`src/rtl/coin_acceptor.sv`:
```
// Coin-slot front end: synchronises, debounces and jam-checks three raw coin
// sensors, queues coin events and issues spaced one-cycle credit pulses.
module coin_acceptor #(
    parameter int DEBOUNCE_CYCLES = 16,
    parameter int GAP_CYCLES      = 2,
    parameter int JAM_CYCLES      = 1000,
    parameter int CNT_W           = 16
) (
    input  logic clk,
    input  logic reset,
    input  logic one_sense,
    input  logic two_sense,
    input  logic five_sense,
    input  logic accept_en,
    output logic one_in,
    output logic two_in,
    output logic five_in,
    output logic coin_reject,
    output logic coin_jam
);

    typedef enum logic [1:0] {IDLE, ISSUE, GAP} arb_state_t;

    localparam int NCH = 3;
    localparam logic [CNT_W-1:0] DEB_LAST = CNT_W'(DEBOUNCE_CYCLES - 1);
    localparam logic [CNT_W-1:0] JAM_MAX  = CNT_W'(JAM_CYCLES);
    localparam int GAP_W = (GAP_CYCLES > 1) ? $clog2(GAP_CYCLES) : 1;
    localparam logic [GAP_W-1:0] GAP_LAST = GAP_W'((GAP_CYCLES > 1) ? GAP_CYCLES - 2 : 0);

    // Channel index: 0 = one rupee, 1 = two rupee, 2 = five rupee.
    logic [NCH-1:0]   sense;
    logic [NCH-1:0]   sync1, sync2, deb, deb_q, jam;
    logic [CNT_W-1:0] deb_cnt [NCH];
    logic [CNT_W-1:0] jam_cnt [NCH];
    logic [1:0]       pend    [NCH];

    logic [NCH-1:0] fall, reject_req, inc, grant;
    logic           jammed;

    arb_state_t       state;
    logic [GAP_W-1:0] gap_cnt;

    assign sense    = {five_sense, two_sense, one_sense};
    assign coin_jam = |jam;

    // NOTE: every variable written here gets a default first, so no path can
    // leave one unassigned and infer a latch.
    always_comb begin
        fall       = deb_q & ~deb;
        reject_req = '0;
        inc        = '0;
        grant      = '0;
        jammed     = 1'b0;
        for (int i = 0; i < NCH; i++) begin
            // A counter already at the limit means the coin sat on the sensor
            // for JAM_CYCLES or more, even if the sticky flag is a cycle late.
            jammed = jam[i] || (jam_cnt[i] == JAM_MAX);
            if (fall[i] && !jammed) begin
                if (!accept_en || pend[i] == 2'd3) reject_req[i] = 1'b1;
                else                               inc[i]        = 1'b1;
            end
        end
        if (state == IDLE) begin
            if      (pend[2] != 2'd0) grant = 3'b100;
            else if (pend[1] != 2'd0) grant = 3'b010;
            else if (pend[0] != 2'd0) grant = 3'b001;
        end
    end

    // NOTE: state is updated with non-blocking assignments so every register
    // samples values from before the edge, independent of statement order.
    // NOTE: the per-channel arrays are a handful of flops, not RAM, so they
    // are cleared by reset like any other state.
    always_ff @(posedge clk or negedge reset) begin
        if (!reset) begin
            sync1       <= '0;
            sync2       <= '0;
            deb         <= '0;
            deb_q       <= '0;
            jam         <= '0;
            coin_reject <= 1'b0;
            for (int i = 0; i < NCH; i++) begin
                deb_cnt[i] <= '0;
                jam_cnt[i] <= '0;
                pend[i]    <= '0;
            end
        end else begin
            sync1       <= sense;
            sync2       <= sync1;
            deb_q       <= deb;
            coin_reject <= |reject_req;
            for (int i = 0; i < NCH; i++) begin
                if (sync2[i] != deb[i]) begin
                    if (deb_cnt[i] == DEB_LAST) begin
                        deb[i]     <= sync2[i];
                        deb_cnt[i] <= '0;
                    end else begin
                        deb_cnt[i] <= deb_cnt[i] + CNT_W'(1);
                    end
                end else begin
                    deb_cnt[i] <= '0;
                end

                if (!deb[i])                   jam_cnt[i] <= '0;
                else if (jam_cnt[i] != JAM_MAX) jam_cnt[i] <= jam_cnt[i] + CNT_W'(1);

                if (fall[i])                    jam[i] <= 1'b0;
                else if (jam_cnt[i] == JAM_MAX) jam[i] <= 1'b1;

                // Simultaneous queue and issue on one channel cancel out.
                case ({inc[i], grant[i]})
                    2'b10:   pend[i] <= pend[i] + 2'd1;
                    2'b01:   pend[i] <= pend[i] - 2'd1;
                    default: pend[i] <= pend[i];
                endcase
            end
        end
    end

    // The IDLE cycle that precedes the next grant is the last cycle of the
    // gap, so GAP holds for GAP_CYCLES-1 cycles and pulses repeat every
    // GAP_CYCLES+1 cycles under back-to-back load.
    always_ff @(posedge clk or negedge reset) begin
        if (!reset) begin
            state   <= IDLE;
            gap_cnt <= '0;
            one_in  <= 1'b0;
            two_in  <= 1'b0;
            five_in <= 1'b0;
        end else begin
            case (state)
                IDLE: begin
                    if (|grant) begin
                        {five_in, two_in, one_in} <= grant;
                        state <= ISSUE;
                    end
                end
                ISSUE: begin
                    {five_in, two_in, one_in} <= 3'b000;
                    gap_cnt <= '0;
                    state   <= (GAP_CYCLES > 1) ? GAP : IDLE;
                end
                GAP: begin
                    if (gap_cnt == GAP_LAST) state <= IDLE;
                    else                     gap_cnt <= gap_cnt + GAP_W'(1);
                end
                default: state <= IDLE;
            endcase
        end
    end

endmodule

```
`config.mk`:
```
export PLATFORM = asap7
export DESIGN_NAME = coin_acceptor
export DESIGN_NICKNAME = d
export VERILOG_FILES = /design/src/rtl/coin_acceptor.sv
export SDC_FILE = /design/constraint.sdc
export NUM_CORES = 1
export LEC_CHECK = 0
export BUFFER_PORTS_ARGS = -buffer_cell BUFx2_ASAP7_75t_R
export CAP_MARGIN = 10
export CORE_ASPECT_RATIO = 0.5
export CORE_UTILIZATION = 57
export CORNER = BC
export CTS_CLUSTER_SIZE = 20
export DETAILED_ROUTE_END_ITERATION = 8
export PLACE_DENSITY = 0.76
export SKIP_LAST_GASP = 1
export SLEW_MARGIN = 20
export SYNTH_ARGS = -nofsm -noshare
export SYNTH_HDL_FRONTEND = slang
export SYNTH_SLANG_ARGS = --single-unit
```
`constraint.sdc`:
```
# times in ps, capacitances in fF
create_clock -name clk -period 610 [get_ports clk]
set_input_delay 122 -clock clk [delete_from_list [all_inputs] [get_ports clk]]
set_output_delay 122 -clock clk [all_outputs]
set_load 2 [all_outputs]
```
==> impl_metrics.yaml, run 1 <==
drt:
  drt-pass1-iter-count: 4
  wl_per_cell_microns: 1.67
  drt-vias-per-instance: 7.13
  drt_wl_total_mm: 1.25
  drt-initial-drc-count: 178
  drc: 0
  vias: 5323
  drtAntennaViolNets: 0
die:
  dieArea_sq_um: 207
  dieHeight_microns: 10.7
  row_count: 31
  start_util: 0.593
  fp.coreArea_sq_um: 145
  fp.dieW_microns: 19.4
  num_io_pins: 11
power_and_ir_drop:
  combPwrFrac: 0.085
  p_leak_nw: 43.9
  sequentialPowerShare: 0.327
  power_switching_uw: 185
  p_clk_frac: 0.589
  power_density_nw_per_um2: 5840
  total_power_uw: 573
  p_int_uw: 388
  vdd_drop_max_uv: 2400
  p_sw_frac: 0.323
critical_path:
  rr_startpoint: "deb_cnt[32]"
  worstSetupPathType: "reg2out"
  cp_data_arrival_time_ps: 158
  reg2reg_to: "deb_cnt[47]"
  setup.worst_path.end_class: "primary output"
  crit_required_ps: 488
  r2r_setup_slack_ps: 362
  reg2reg_depth: 5
  startpoint_type: "register"
  path_max_fanout: 5
sta:
  maxSlewViolCount: 0
  grt_setup_unrepaired: "no"
  fin_crit_ps: 280
  worst_slew_pin_slew_ps: 173
  setup_viol: 0
  final-hold-violation-count: 0
  slew_headroom: 0.460
  hold_slack_ps: 30.4
  fmax_mhz: 3570
  fin_crit_sh: 0.459
  finClkSkew_ps: 4.85
  setup_tns_ps: 0
cells_and_area:
  area_growth_pct: 14.4
  nets: 678
  diodes: 0
  n_fill_cell: 736
  mostFrequentLayoutCells: "DFFASRHQNx1, TIEHIx1, AND3x1"
  drive_gt1_frac: 0.194
  post-route-util: 0.679
  final_area_sq_um: 98.2
synthesis:
  yosysWarnings: 1
  yosys.area.top_type: "DFFASRHQNx1"
  synth.avg_cell_area_sq_um: 0.160
  synth_top_area_share: 0.543
  synth_cell_type_count: 28
  netlist_area_sq_um: 85.8
  yosysSeqAreaShare: 0.543
  syn_inst: 535
  synth_area_leaders: "DFFASRHQNx1, AND3x1, NAND2x1"
  synth-seq-cells: 123
clock_network:
  cts-buffers-inserted: 17
  clockBufferDepth: 2
  root_buffer: "BUFx4"
  clk_pin_slew_ps: 16
  h-tree-depth: 4
  postCtsHoldBufs: 0
  clock_sinks: 123
  cts_tree: "built"
  postCtsSetupBuffers: 0
  cts_resized: 0
  worstSkewPairLatency_ps: 63
global_route:
  track_usage: 0.0820
  grt_pass1_vias: 4994
  busiest_layer: "M2"
  grt_pass1_wl_mm: 2.23
  grt_max_degree: 70
  m2_usage: 0.195
  m3_usage: 0.160
  gr-total-overflow: 0
  grt_util_m4: 0.0284
placement:
  placed_area_sq_um: 92.7
  io_buffers: 10
  dp_hpwl_microns: 839
  place_congestion: 0.544
min_path:
  worstHoldStart: "sync1[2]"
  whs_path_depth: 1
  hp-class: "reg2reg"
  worstHoldEndpoint: "sync2[2]"
flow_run:
  max-cap-violations: 0
outcome:
  status: "finished clean"
[critical path, stage by stage (launching register included)]
cell         delay, ps
DFFASRHQNx1         52
AND3x1              23
INVx1                6
BUFx2               15
[registers in the layout (all words and copies together) (netlist names)]
| signal | flops |
|---|---|
| deb_cnt | 48 |
| jam_cnt | 48 |
| pend | 6 |
| deb | 3 |
| deb_q | 3 |
| jam | 3 |
| sync1 | 3 |
| sync2 | 3 |
| state | 2 |
| coin_reject | 1 |
| five_in | 1 |
| one_in | 1 |
| two_in | 1 |
[final cells by class]
cell class / count / area, sq um / share of cell area
Multi-Input combinational cell: 363 / 36.6 / 0.373
Inverter: 33 / 1.44 / 0.0147
Tie cell: 123 / 5.38 / 0.0548
Sequential cell: 123 / 46.6 / 0.475
Timing Repair Buffer: 11 / 0.831 / 0.00846
Tap cell: 62 / 1.81 / 0.0184
Clock buffer: 19 / 3.83 / 0.0390
Clock inverter: 13 / 1.68 / 0.0171
[layer usage]
metal	up-vias	wire length [microns]
M7	-	0
M6	0	0
M5	0	18
M4	26	101
M3	244	619
M2	3039	505
M1	2014	-
[worst max path at each step]
stage | start | to | slack, ps | depth (start not counted)
after floorplan | deb_cnt[32] | deb_cnt[47] | 376 | 5
after CTS | jam[1] | coin_jam | 329 | 3
after global routing | jam[1] | coin_jam | 323 | 3
after detailed placement | reset | deb_cnt[8] | 346 | 2
final | jam[1] | coin_jam | 330 | 3
after global placement | reset | deb_cnt[8] | 346 | 2
[Yosys cell counts (all sizes together)]
cell and n:
OR3 32, XNOR2 3, AO32 2, AOI22 1
XOR2 25, OA211 3, INV 33, OR2 22
OA21 8, AND3 74, AND4 21, AO22 1
NAND2 56, NAND3 5, OR4 17, AO21 6
DFFASRHQN 123, OR5 11, BUF 15, OAI21 28
AOI21 6, AND5 3, AO221 1, TIEHI 1
NOR2 9, AND2 29
[stage by stage]
| stage | std cells | setup WS (ps) |
|---|---|---|
| 2_1_floorplan | 657 | 376 |
| 3_3_place_gp | 715 | 346 |
| 3_5_place_dp | 715 | 346 |
| 4_1_cts | 747 | 329 |
| 5_1_grt | 747 | 323 |
| 6_report | 747 | 330 |
[power by group through the flow]
| stage | logic (mW) | clock network (mW) | registers, mW |
|---|---|---|---|
| after floorplan | 0.0426 | 0 | 0.188 |
| after global placement | 0.0480 | 0 | 0.191 |
| after detailed placement | 0.0484 | 0 | 0.191 |
| after CTS | 0.0485 | 0.341 | 0.187 |
| after global routing | 0.0515 | 0.350 | 0.188 |
| final | 0.0486 | 0.337 | 0.187 |
[cell families (layout without fill, tap and decap cells)]
group           Yosys count  count (layout)  synth area share
compound gates           56              56            0.0736
other cells               1             123          0.000510
flops                   123             123             0.543
xor+xnor                 28              28            0.0523
buf+inv                  48              76            0.0297
simple gates            279             279             0.301
Power figures use the tool's default switching activity.
==> inputs of run 2 (changes only) <==
--- a/config.mk
+++ b/config.mk
@@ -8,11 +8,11 @@
 export BUFFER_PORTS_ARGS = -buffer_cell BUFx2_ASAP7_75t_R
 export CAP_MARGIN = 10
 export CORE_ASPECT_RATIO = 0.5
-export CORE_UTILIZATION = 57
+export CORE_UTILIZATION = 56
 export CORNER = BC
 export CTS_CLUSTER_SIZE = 20
 export DETAILED_ROUTE_END_ITERATION = 8
-export PLACE_DENSITY = 0.76
+export PLACE_DENSITY = 0.77
 export SKIP_LAST_GASP = 1
 export SLEW_MARGIN = 20
 export SYNTH_ARGS = -nofsm -noshare
==> constraint.sdc (replaced) <==
# times in ps, capacitances in fF
create_clock -name clk -period 240 [get_ports clk]
set_input_delay 48 -clock clk [delete_from_list [all_inputs] [get_ports clk]]
set_output_delay 48 -clock clk [all_outputs]
set_load 2 [all_outputs]
==> impl_metrics.yaml, run 2 (same netlist as run 1, synthesis figures left out) <==
cells_and_area:
  final_area_sq_um: 101
  nets: 710
  reg.largest.list: "deb_cnt: 48 flops, jam_cnt: 48 flops, pend: 6 flops"
  diodes: 0
  multi_input_area_sq_um: 36.6
  regArea_sq_um: 46.6
  mostFrequentLayoutCells: "DFFASRHQNx1, TIEHIx1, AND3x1"
  drive_gt1_frac: 0.229
  n_fill_cell: 758
  area_growth_pct: 17.7
drt:
  vias: 5421
  dr_wl_m4_microns: 98
  drt-m2-wl_microns: 526
  wl_per_cell_microns: 1.66
  drc: 0
  drt-pass1-iter-count: 4
  m3_length_microns: 644
  drt-vias-per-instance: 6.95
  drt-initial-drc-count: 134
  drtAntennaViolNets: 0
  drt_wl_total_mm: 1.29
clock_network:
  postCtsSetupBuffers: 0
  clk_pin_slew_ps: 12
  clockBufferDepth: 2
  h-tree-depth: 4
  worstSkewPairLatency_ps: 63
  cts-buffers-inserted: 17
  clock_sinks: 123
  root_buffer: "BUFx4"
  cts_resized: 0
  cts_tree: "built"
critical_path:
  r2r_setup_slack_ps: 19
  path_max_fanout: 6
  worstSetupPathType: "reg2reg"
  reg2reg_depth: 5
  setup.worst_path.end_class: "register"
  crit_required_ps: 288
  cp_data_arrival_time_ps: 269
  startpoint_type: "register"
sta:
  finClkSkew_ps: 5.24
  slew_headroom: 0.698
  fin_crit_sh: 0.923
  setup_tns_ps: 0
  worst_slack_ps: 18.6
  final-hold-violation-count: 0
  worst_slew_pin_slew_ps: 96.6
  fin_crit_ps: 221
  setup_viol: 0
  maxSlewViolCount: 0
  grt_setup_unrepaired: "no"
  fmax_mhz: 4520
flow_run:
  max-cap-violations: 0
die:
  fp.coreArea_sq_um: 151
  dieHeight_microns: 10.8
  dieArea_sq_um: 210
  num_io_pins: 11
  start_util: 0.569
  fp.dieW_microns: 19.5
  row_count: 32
min_path:
  whs_path_depth: 3
  hp-class: "in2reg"
global_route:
  track_usage: 0.0808
  gr-total-overflow: 0
  grt_pass1_wl_mm: 2.23
  grt_max_degree: 52
  grt_pass1_vias: 4995
power_and_ir_drop:
  combPwrFrac: 0.089
  power_switching_uw: 432
  vdd_drop_max_uv: 5510
  p_clk_frac: 0.601
  p_leak_nw: 48.0
  sequentialPowerShare: 0.311
  p_sw_frac: 0.283
  total_power_mw: 1.52
  power_density_nw_per_um2: 15100
  p_int_mw: 1.09
placement:
  place_congestion: 0.564
  io_buffers: 10
  dp_hpwl_microns: 886
  placed_area_sq_um: 94.9
  preCtsSetupSlack_ps: 22.2
outcome:
  status: "finished clean"
-- run 2: routing by layer --
metal	GRT usage	share of wire	vias up
M7	0	0	-
M1	-	-	2077
M5	0.0219	0.016	0
M4	0.0227	0.076	27
M6	0	0	0
M2	0.192	0.41	3079
M3	0.160	0.50	238
-- run 2: what timing repair did --
item	in CTS	in global routing
endpoints found under the setup margin	0	0
hold endpoints to repair	13	0
hold buffers	8	0
-- run 2: worst max-delay path, stage by stage (launching register included) --
cell,delay [ps]
DFFASRHQNx1,48
OR5x1,36
OR5x1,46
OR5x1,37
XOR2x2,25
AND2x2,14
-- run 2: power by group through the flow --
stage	registers (mW)	logic, mW	clock network, mW
6_report	0.474	0.135	0.916
4_1_cts	0.474	0.134	0.920
3_5_place_dp	0.484	0.131	0
2_1_floorplan	0.478	0.108	0
5_1_grt	0.475	0.142	0.949
3_3_place_gp	0.483	0.130	0
-- run 2: final timing paths --
check	startpoint	to
setup / recovery	deb_cnt[36]	deb_cnt[47]
max in group asynchronous	reset	jam_cnt[14]
setup reg to reg	deb_cnt[36]	deb_cnt[47]
hold / removal	two_sense	sync1[1]
min in group asynchronous	reset	pend[2]
hold reg to reg	sync1[0]	sync2[0]
-- run 2: through the flow --
| step | hold WS, ps | instances | util |
|---|---|---|---|
| 5_1_grt | 4.27 | 780 | 0.670 |
| 2_1_floorplan | 30.8 | 657 | - |
| 3_5_place_dp | 31.4 | 741 | 0.630 |
| 3_3_place_gp | 30.9 | 741 | 0.630 |
| 4_1_cts | 6.26 | 780 | 0.670 |
| 6_report | 7.25 | 780 | 0.670 |
-- run 2: final cells by class --
class                           count  area share
Clock inverter                      7     0.00592
Multi-Input combinational cell    363       0.362
Timing Repair Buffer               43      0.0354
Tie cell                          123      0.0533
Tap cell                           64      0.0185
Sequential cell                   123       0.462
Inverter                           33      0.0143
Clock buffer                       24      0.0484
